**config.mk**
```make
export PLATFORM = ihp-sg13g2
export DESIGN_NAME = irq_pending_latch
export DESIGN_NICKNAME = d
export VERILOG_FILES = /design/src/rtl/irq_pkg.sv /design/src/rtl/prio_enc_16.sv /design/src/rtl/irq_pending_latch.sv
export SDC_FILE = /design/constraint.sdc
export NUM_CORES = 1
export LEC_CHECK = 0
export ABC_AREA = 1
export BUFFER_PORTS_ARGS = -buffer_cell sg13g2_buf_2
export CAP_MARGIN = 10
export CORE_AREA = 18 18 104 107
export CTS_BUF_LIST = sg13g2_buf_4 sg13g2_buf_8 sg13g2_buf_16
export DETAILED_ROUTE_END_ITERATION = 10
export DIE_AREA = 0 0 122 125
export PLACE_DENSITY = 0.86
export REMOVE_ABC_BUFFERS = 1
export SYNTH_ARGS = -nofsm -noshare
export SYNTH_HDL_FRONTEND = slang
export SYNTH_HIERARCHICAL = 1
export SYNTH_SLANG_ARGS = --single-unit
export TNS_END_PERCENT = 10
```
**constraint.sdc**
```tcl
create_clock -name clk -period 2 [get_ports clk]
set_clock_uncertainty 0.2 [all_clocks]
set_input_delay 0.1 -clock clk [delete_from_list [all_inputs] [get_ports clk]]
set_output_delay 0.1 -clock clk [all_outputs]
set_load 0.02 [all_outputs]
```
**src/rtl/irq_pkg.sv**
```systemverilog
// Shared sizes, FSM state type and helpers for the interrupt pending latch.
package irq_pkg;

    localparam int unsigned N_IRQ = 16;
    localparam int unsigned IDW   = 4;
    localparam int unsigned CNTW  = 8;

    localparam logic [CNTW-1:0] CNT_MAX = '1;

    typedef enum logic {
        IDLE    = 1'b0,
        PRESENT = 1'b1
    } irq_state_t;

    // One-hot mask selecting a single request line by index.
    function automatic logic [N_IRQ-1:0] idx_onehot(input logic [IDW-1:0] idx);
        return N_IRQ'(1) << idx;
    endfunction

endpackage

```
**src/rtl/prio_enc_16.sv**
```systemverilog
// 16-to-4 priority encoder: highest set index wins, any flags a non-empty input.
module prio_enc_16
    import irq_pkg::*;
(
    input  logic [N_IRQ-1:0] elig_i,
    output logic             any_o,
    output logic [IDW-1:0]   idx_o
);

    // Scan upward so the last (highest) set bit overrides lower ones.
    always_comb begin
        any_o = |elig_i;
        idx_o = '0;
        for (int i = 0; i < N_IRQ; i++) begin
            if (elig_i[i]) begin
                idx_o = IDW'(i);
            end
        end
    end

endmodule

```
**src/rtl/irq_pending_latch.sv**
```systemverilog
// Sticky pending latch for 16 request lines with a registered, held priority grant
// and a saturating counter of requests that arrive on already-pending lines.
module irq_pending_latch
    import irq_pkg::*;
(
    input  logic             clk,
    input  logic             rst,
    input  logic             enable,
    input  logic [N_IRQ-1:0] irq_in,
    input  logic [N_IRQ-1:0] mask,
    input  logic             ack,
    output logic             req_valid,
    output logic [IDW-1:0]   req_id,
    output logic [N_IRQ-1:0] pending,
    output logic [CNTW-1:0]  coal_cnt
);

    irq_state_t       state_q, state_d;
    logic [N_IRQ-1:0] pending_q, pending_d;
    logic [N_IRQ-1:0] irq_d_q;
    logic             req_valid_q, req_valid_d;
    logic [IDW-1:0]   req_id_q, req_id_d;
    logic [CNTW-1:0]  coal_cnt_q, coal_cnt_d;

    logic [N_IRQ-1:0] clr;
    logic [N_IRQ-1:0] elig;
    logic [N_IRQ-1:0] rise;
    logic             enc_any;
    logic [IDW-1:0]   enc_idx;

    // Only the registered pending bits compete; fresh requests wait one cycle.
    assign elig = pending_q & mask;

    prio_enc_16 u_prio_enc (
        .elig_i (elig),
        .any_o  (enc_any),
        .idx_o  (enc_idx)
    );

    // Grant FSM: take a winner in IDLE, hold it in PRESENT until acked.
    always_comb begin
        state_d     = state_q;
        req_valid_d = req_valid_q;
        req_id_d    = req_id_q;
        clr         = '0;
        unique case (state_q)
            IDLE: begin
                if (enable && enc_any) begin
                    state_d     = PRESENT;
                    req_valid_d = 1'b1;
                    req_id_d    = enc_idx;
                end
            end
            PRESENT: begin
                if (ack) begin
                    state_d     = IDLE;
                    req_valid_d = 1'b0;
                    clr         = idx_onehot(req_id_q);
                end
            end
            default: begin
                state_d     = IDLE;
                req_valid_d = 1'b0;
            end
        endcase
    end

    // Pending update: new requests are ORed in after the clear, so a set in the ack cycle wins.
    always_comb begin
        pending_d = (pending_q & ~clr) | irq_in;
    end

    // Coalesce counter: one step per cycle with any new edge on an already-pending line.
    always_comb begin
        rise       = irq_in & ~irq_d_q;
        coal_cnt_d = coal_cnt_q;
        if ((|(rise & pending_q)) && (coal_cnt_q != CNT_MAX)) begin
            coal_cnt_d = coal_cnt_q + CNTW'(1);
        end
    end

    // State and datapath registers.
    always_ff @(posedge clk or posedge rst) begin
        if (rst) begin
            state_q     <= IDLE;
            pending_q   <= '0;
            irq_d_q     <= '0;
            req_valid_q <= 1'b0;
            req_id_q    <= '0;
            coal_cnt_q  <= '0;
        end else begin
            state_q     <= state_d;
            pending_q   <= pending_d;
            irq_d_q     <= irq_in;
            req_valid_q <= req_valid_d;
            req_id_q    <= req_id_d;
            coal_cnt_q  <= coal_cnt_d;
        end
    end

    assign req_valid = req_valid_q;
    assign req_id    = req_id_q;
    assign pending   = pending_q;
    assign coal_cnt  = coal_cnt_q;

endmodule

```
======== After elaboration in Yosys (flattened, before gate mapping) ========
Cells that the tools add are included.
storage, ports and cells
  bits in registers ....................... 46
  input bits .............................. 36
  output and inout bits ................... 29
  logic and storage cells ................. 48
operators by class
  $add $sub $neg .......................... 1
  equal/unequal tests ..................... 3
  shift operators ......................... 1
  multiplexer cells ....................... 23
  bitwise gates (word level) .............. 8
  reductions and logical operators ........ 6
operators by type and width
  kind                  number
  $and 16x16->16        4
  $mux 16               2
  $mux 4                8
  $not 16->16           2
  $reduce_or 16->1      2
  $or 16x16->16         1
  $shl 1x4->16 const A  1
  $mux 3                4
  $add 8x1->8 const B   1
  $ne 8x8->1 const B    1
  $mux 1                5
  $mux 2                2
  $ne 2x2->1 const B    2
  $pmux 1 s2            2
  $reduce_and 2->1      2
  $logic_and 1x1->1     2
  $not 1->1             1

======== Longest topological paths before layout ========
Gate-level depths: netlist of the first run.
  depth after elaboration ................. 16
  mapped depth ............................ 17
  depth with buffers taken out ............ 17

======== Cells and area by module ========
Netlist of the first run, hierarchy kept.
by module, submodules not included
  module             times used  cells each  area each (um^2)  seq. area each (um^2)
  irq_pending_latch  1           233         3,714.1           2,253.5
  prio_enc_16        1           44          375.6             0.0

======== Worst setup path after synthesis of the first run ========
No wires, ideal clock.
  path type ............................... register to register
  from .................................... reg pending_q[6], in the netlist pending[6]
  to ...................................... reg req_id_q[3], in the netlist req_id[3]
  library setup time ...................... 0.122 ns
  data arrival time ....................... 1.027 ns
  data required time ...................... 1.678 ns
  path slack .............................. 0.651 ns
  cell stages (with the launch flop) ...... 9
  clock period less this slack ............ 1.349 ns
  cell sequence ........................... dfrbpq_1 > nand2_1 > inv_1 > nor3_1 > nor2b_1 > nand3_1 > nand3_1 > buf_1 > mux2_1
between the ends
  word-level cells in the longest chain between the ends .. 4
ends and longest elaborated chain
  what                               line                     source
  start, declared                    irq_pending_latch.sv:19  logic [N_IRQ-1:0] pending_q, pending_d;
  start signal, assigned             irq_pending_latch.sv:93  pending_q <= pending_d;
  $and 16x16->16                     irq_pending_latch.sv:32  assign elig = pending_q & mask;
  net elig[6]                        irq_pending_latch.sv:26  logic [N_IRQ-1:0] elig;
  $reduce_or 16->1                   prio_enc_16.sv:12        any_o = |elig_i;
  net enc_any                        irq_pending_latch.sv:28  logic enc_any;
  $logic_and 1x1->1                  irq_pending_latch.sv:48  if (enable && enc_any) begin
  $reduce_and 2->1 (no source line)  n/a
  end signal, assigned               irq_pending_latch.sv:96  req_id_q <= req_id_d;
  end, declared                      irq_pending_latch.sv:22  logic [IDW-1:0] req_id_q, req_id_d;
The timed path passes the listed nets, and every way through them passes these cells.
A chain may end at the register's enable or synchronous reset.

======== Final worst setup path of the first run ========
  from .................................... reg pending_q[6], in the netlist pending[6]
  to ...................................... reg state_q
between the ends
  word-level cells in the longest chain between the ends .. 5
ends and longest elaborated chain
  what                  line                     source
  $and 16x16->16        irq_pending_latch.sv:32
  net elig[6]           irq_pending_latch.sv:26
  $reduce_or 16->1      prio_enc_16.sv:12
  net enc_any           irq_pending_latch.sv:28
  $logic_and 1x1->1     irq_pending_latch.sv:48
  $mux 1                irq_pending_latch.sv:48
  $pmux 1 s2            irq_pending_latch.sv:46  unique case (state_q)
  net state_d           irq_pending_latch.sv:18  irq_state_t state_q, state_d;
  end signal, assigned  irq_pending_latch.sv:92  state_q <= state_d;
  end, declared         irq_pending_latch.sv:18
The timed path passes the listed nets, and every way through them passes these cells.

==> results of run 1 <==
layout make-up:
type                    instances  area [µm²]  share of cell area [%]
multi-input cells             177        1526                   29.41
clock buffers                   9       130.6                   2.517
clock inverters                 2       10.89                  0.2098
flip-flops and latches         46        2253                   43.43
repair buffers                 94       979.8                   18.88
inverters                      52       288.5                   5.559
worst max-delay path: cells and delay by family (launching register included):
| family | cells | cell delay [ns] |
|---|---|---|
| AOI/OAI and AO/OA | 1 | 0.07 |
| and+or+nand+nor | 5 | 0.61 |
| buffers and inverters | 2 | 0.44 |
| DFF | 1 | 0.20 |
cells by family (layout without fill, tap and decap cells):
logic type | Yosys count | count (layout) | share of synthesized area, %
AND/OR/NAND/NOR | 146 | 146 | 29.59
buffers and inverters | 54 | 157 | 7.587
flip-flops | 46 | 46 | 55.10
AO/OA/AOI/OAI | 27 | 27 | 6.211
XOR/XNOR | 3 | 3 | 1.065
multiplexers | 1 | 1 | 0.4437
how the worst max path moves through the flow:
stage / start / cells past startpoint / end
2_1_floorplan: coal_cnt[0] / 6 / coal_cnt[0]
3_3_place_gp: coal_cnt[0] / 6 / coal_cnt[5]
3_5_place_dp: coal_cnt[0] / 6 / coal_cnt[1]
4_1_cts: pending[6] / 8 / state_q
5_1_grt: coal_cnt[0] / 6 / coal_cnt[1]
6_report: pending[6] / 8 / state_q
sequential cells by signal, summed over array words and instances, names as in the netlist:
signal	count
coal_cnt	8
state_q	1
req_valid	1
irq_d_q	16
req_id	4
pending	16
stage by stage:
step | hold slack (ns) | setup WS [ns] | instance area (µm²) | power [mW]
finish | 0.007232 | 0.3743 | 5189 | 2.212
global route | 0.01159 | 0.2128 | 5189 | 2.320
CTS | 0.0002084 | 0.3843 | 5189 | 2.226
detailed placement | -0.003106 | 0.4193 | 4721 | 1.836
global placement | -0.003497 | 0.5640 | 4721 | 1.827
floorplan | -0.06777 | 0.5817 | 4068 | 1.672
power breakdown:
group	internal, mW	switching (mW)
clock	0.168	0.196
sequential	1.33	0.0708
combinational	0.203	0.240
total	1.71	0.506
Yosys cell counts:
| cell type | number |
|---|---|
| a21oi_1 | 4 |
| nor2b_1 | 3 |
| nor3_2 | 1 |
| nand2_2 | 14 |
| nor2_1 | 29 |
| xnor2_1 | 1 |
| buf_4 | 1 |
| nor4_1 | 2 |
| buf_1 | 1 |
| nand4_1 | 1 |
| xor2_1 | 2 |
| a21oi_2 | 1 |
| nand3_1 | 20 |
| o21ai_1 | 21 |
| inv_4 | 1 |
| inv_1 | 51 |
| a21o_1 | 1 |
| nand2_1 | 57 |
| nand2b_1 | 12 |
| mux2_1 | 1 |
| dfrbpq_1 | 46 |
| nand3b_1 | 1 |
| nor3_1 | 6 |
repair_timing:
action,in CTS,in global routing
gates resized for setup,0,0
hold endpoints to repair,37,0
hold buffers,20,0
setup buffers,0,0
metal layers:
layer / vias up / share of wire [%] / track usage (%)
Metal5: - / 0.31 / 0
Metal4: 6 / 5.1 / 0.2401
Metal3: 69 / 39 / 11.92
Metal2: 895 / 55 / 21.31
Metal1: 1096 / - / -
==> summary.txt, run 1 <==
Drt
  • Final WL: 8434 µm
  • Wl on Metal2: between 4000 and 5000 µm
  • WL Metal3: around 3300 µm
  • DR WL Metal4: around 430 µm
  • Via density: 5.437
  • DRT iter0 DRCs: around 180
  • Post-route ant nets: 0
  • First-pass DRT Iterations: 5
  • DRC errors left: 0
  • Avg WL per Cell: roughly 22 µm
  • Vias: roughly 2,100

Synth
  • Synthesis Warnings: 4
  • Netlist cell types: 23
  • Syn Inst Count: around 280
  • Sequential area share after synthesis: between 50% and 60%
  • Synth area leader: dfrbpq_1
  • #FFs+latches synth: 46
  • Largest cells by area after synthesis: dfrbpq_1, nand2_1, inv_1, nor2_1, o21ai_1
  • Mean Syn Cell Area: roughly 15 µm²
  • Mapped cell area: a little over 4000 µm²
  • Synth top area share: 55.10%

Worst setup path
  • Critical R2R Capture: state_q
  • Worst r2r src: pending[6]
  • Type of origin of the critical path: flop
  • Critical Path Most Common Cell: nand3_1
  • WP data arrival: 1.54 ns
  • Critical path's slowest cell: dlygate4sd3_1
  • Worst setup EP type: flop
  • Critical path class: reg -> reg
  • CP Cell Sequence: nand2_1, inv_1, nor3_1, nor2b_1, nand3_1, nand3_1, o21ai_1, dlygate4sd3_1
  • Max stage delay on crit path: 0.39 ns
  • FF-to-FF path depth: 8
  • Largest fanout on the critical path: 4
  • Required @ worst endpoint: roughly 1.9 ns
  • R2r setup slk: 0.37 ns

Floorplanning
  • Starting density of the core: around 55%
  • Die area: between 15,000 and 20,000 µm²
  • Die Ht: 125 µm
  • Well tap count: 0
  • Die width: 122 µm
  • Io pins: 65
  • Core box area: roughly 7400 µm²
  • Rows: 23

Clocking
  • CTS tree: done
  • CTS sink cnt: 46
  • Clock slew at reported path FFs: 0.05 ns
  • Bufs on Longest Clock Path: 2
  • H-tree Lvls: 3
  • CTS Buf Count: 9
  • Clock Latency Late Sink: approximately 0.23 ns
  • Root buffer cell: buf_4

STA
  • Slew @ Worst Pin: approximately 0.37 ns
  • Slew HR: between 80% and 90%
  • Final-report hold violation count: 0
  • Final setup fails: 0
  • Total negative setup slack: 0 ns
  • Max-fanout violation count: 0
  • RSZ-0062 raised after global routing: false
  • Slew Viols, Final: 0
  • FMAX: about 0.62 GHz
  • Final worst-path cycle share: between 80% and 90%
  • Post-layout min period: ~1.6 ns

Worst hold path
  • Hold Crit Depth: 7
  • Hold path start: mask[15]
  • Type of the worst min-delay path: in -> reg
  • Worst hold endpoint: req_id[0]

Finish
  • Finished Layout Cells: 380
  • # diodes: 0
  • Nets: about 420
  • FILL cells: 350
  • Area delta synth->final: 26.89%
  • Most common cell after layout, fill and taps aside: buf_2
  • Commonest cells after routing, fill and taps aside: buf_2, nand2_1, inv_1, dfrbpq_1, nor2_1
  • Share of cells above drive strength 1: around a quarter
  • Final core occ: around 70%

Global route
  • First-pass GRT wire length: 13,590 µm
  • Vias in the first global route: approximately 2,100
  • GR Overflow Total: 0
  • GRT Total Usage: around 8%
  • Largest net degree at the start of global routing: 9
  • Initial antenna violation count: 0

Place
  • Routability cong.: between 0.5 and 0.6
  • Post-DP HPWL: ~6500 µm
  • Port bufs: 64
  • Dpl cells: approximately 350

Power and ir drop
  • Power Density: ~430 nW/µm²
  • P_leak: roughly 180 nW
  • Max VDD drop: ~3700 µV

Run
  • Max-cap violations: 0

Outcome
  • Status: completed
Power figures use the tool's default switching activity.
==> inputs of run 2 (changes only) <==
- ABC_AREA: 1 -> 0
- CORE_AREA: 18 18 104 107 -> 18 18 110 113
- DIE_AREA: 0 0 122 125 -> 0 0 128 131
- PLACE_DENSITY: 0.86 -> 0.76
- clock period: 2 -> 1.4 ns (I/O delays scaled with it)
==> summary.txt, run 2 <==
Outcome
  • Status: completed

Synth
  • Netlist cell types: 25
  • Mapped cell area: approximately 3800 µm²
  • Synth cell count leaders: dfrbpq_1, and2_1, nand2b_1, nand3b_1, o21ai_1
  • Synth top area share: about three fifths
  • Ys flop type: dfrbpq_1
  • Top-count cell post-synth: dfrbpq_1
  • Syn Inst Count: 199
  • Sequential area share after synthesis: between 50% and 60%
  • Largest cells by area after synthesis: dfrbpq_1, nand3b_1, and2_1, nand2b_1, o21ai_1
  • Mean Syn Cell Area: 19.24 µm²
  • #FFs+latches synth: 46
  • Synth area leader: dfrbpq_1
  • Synthesis Warnings: 4

Finish
  • Commonest cells after routing, fill and taps aside: buf_2, dfrbpq_1, buf_1, dlygate4sd3_1
  • Most common cell after layout, fill and taps aside: buf_2
  • Nets: 354
  • Finished Layout Cells: ~320
  • Reg area: around 2300 µm²
  • Final instance area: 5086 µm²
  • # diodes: 0
  • Area of the multi-input gates: 1531 µm²
  • Share of cells above drive strength 1: between 20 and 30%
  • FILL cells: 428
  • Final core occ: 61.15%
  • Area delta synth->final: 32.84%

STA
  • Slew HR: 89.69%
  • Slew @ Worst Pin: 0.2586 ns
  • Post-layout min period: about 1.3 ns
  • Slew Viols, Final: 0
  • FMAX: ~0.74 GHz
  • Final WS setup: 0.05110 ns
  • Fin Hold WS: ~0.039 ns
  • Max-fanout violation count: 0
  • Final setup fails: 0
  • RSZ-0062 raised after global routing: true
  • Final-report hold violation count: 0
  • Total negative setup slack: 0 ns
  • Final worst-path cycle share: between 90% and 100%

Place
  • Routability cong.: approximately 0.51
  • DP Worst Slack: between 0.04 and 0.05 ns
  • Area post-placement: between 4000 and 5000 µm²
  • Port bufs: between 60 and 70
  • Post-DP HPWL: 6733 µm
  • Dpl cells: 276

Drt
  • Vias: ~1,800
  • DRC errors left: 0
  • DRT iter0 DRCs: 66
  • First-pass DRT Iterations: 4
  • Via density: approximately 5.8
  • Avg WL per Cell: roughly 26 µm
  • Final WL: 8395 µm
  • Post-route ant nets: 0

Worst setup path
  • Critical path's slowest cell: dfrbpq_2
  • Worst r2r src: pending[6]
  • Type of origin of the critical path: flop
  • Required @ worst endpoint: around 1.3 ns
  • WP data arrival: ~1.3 ns
  • Critical Path Most Common Cell: nand3_1
  • Largest fanout on the critical path: 5
  • CP Launch Point: pending[6]
  • Max stage delay on crit path: about 0.2 ns
  • Worst setup EP type: flop
  • CP Cell Sequence: and2_2, nor4_2, nand3_1, or2_1, nand3_1, buf_4, mux2_1
  • Critical path class: reg -> reg

Clocking
  • Bufs on Longest Clock Path: 2
  • CTS Buf Count: 9
  • Clock slew at reported path FFs: approximately 0.040 ns
  • Clock Latency Late Sink: roughly 0.23 ns
  • CTS tree: done
  • Root buffer cell: buf_4
  • CTS sink cnt: 46
  • H-tree Lvls: 3

Power and ir drop
  • P_leak: about 240 nW
  • Power Density: 618.5 nW/µm²
  • Max VDD drop: around 3900 µV
  • Pwr Total: ~3.1 mW

Worst hold path
  • Hold path start: mask[15]
  • Type of the worst min-delay path: in -> reg

Global route
  • GR Overflow Total: 0
  • GRT Total Usage: 7.124%
  • Initial antenna violation count: 0
  • Largest net degree at the start of global routing: 9
  • Vias in the first global route: 1,951
  • First-pass GRT wire length: between 10,000 and 15,000 µm

Floorplanning
  • Core box area: ~8300 µm²
  • Rows: 24
  • Starting density of the core: 46.03%
  • Well tap count: 0
  • Die Ht: between 100 and 150 µm
  • Die width: between 100 and 150 µm
  • Io pins: 65
  • Die area: around 17,000 µm²

Run
  • Max-cap violations: 0
run 2: changes by cell type in the layout (fill, tap and decap cells not counted), sizes merged, moves of 6 or more:
cell	previous run	this run
nand3	20	7
nand4	1	8
mux2	1	7
nand2b	12	19
inv	54	7
and2	0	19
nand3b	1	19
buf	83	99
nor2	29	14
nand2	71	9
run 2: routing by layer:
metal	track usage, %	routed length (µm)	up-vias
Metal1	-	-	969
Metal3	11.34	3755	35
Metal4	0.1371	166	3
Metal2	17.63	4454	824
Metal5	0	18	-
run 2: timing repair:
action | in CTS | in global routing
hold buffers | 19 | 2
gates resized for setup | 0 | 8
setup buffers | 0 | 10
hold endpoints to repair | 39 | 1
setup endpoints to repair | 0 | 6
run 2: layout make-up:
type	instances	share of cell area (%)
Clock inverter	2	0.2141
Sequential cell	46	44.45
Multi-Input combinational cell	145	30.11
Inverter	5	0.5351
Clock buffer	9	2.569
Timing Repair Buffer	111	22.12
run 2: cell families after synthesis:
kind of cell	after synthesis	synth area share, %
AOI/OAI and AO/OA	24	6.256
xor gates and xnor gates	4	1.517
buffers and inverters	8	1.280
DFF	46	58.86
muxes	7	3.318
and+or+nand+nor	110	28.77
run 2: path summary, 6_finish.rpt:
kind / endpoint / slack (ns) / cells after the start
setup / recovery: req_id[1] / 0.05 / 7
hold / removal: req_id[0] / 0.04 / 5
setup reg to reg: req_id[1] / 0.05 / 7
hold reg to reg: req_valid / 0.10 / 2
max in group asynchronous: req_id[3] / 0.30 / 5
min in group asynchronous: pending[5] / 0.32 / 3
run 2: power breakdown:
part	switching (mW)	internal, mW
Combinational	0.315	0.312
Clock	0.276	0.240
Sequential	0.0922	1.91
run 2: worst max-delay path: cells and delay by family (launching register included):
kind                   cells  cell delay [ns]
buffers and inverters      1             0.11
and+or+nand+nor            5             0.56
DFF                        1             0.20
muxes                      1             0.16
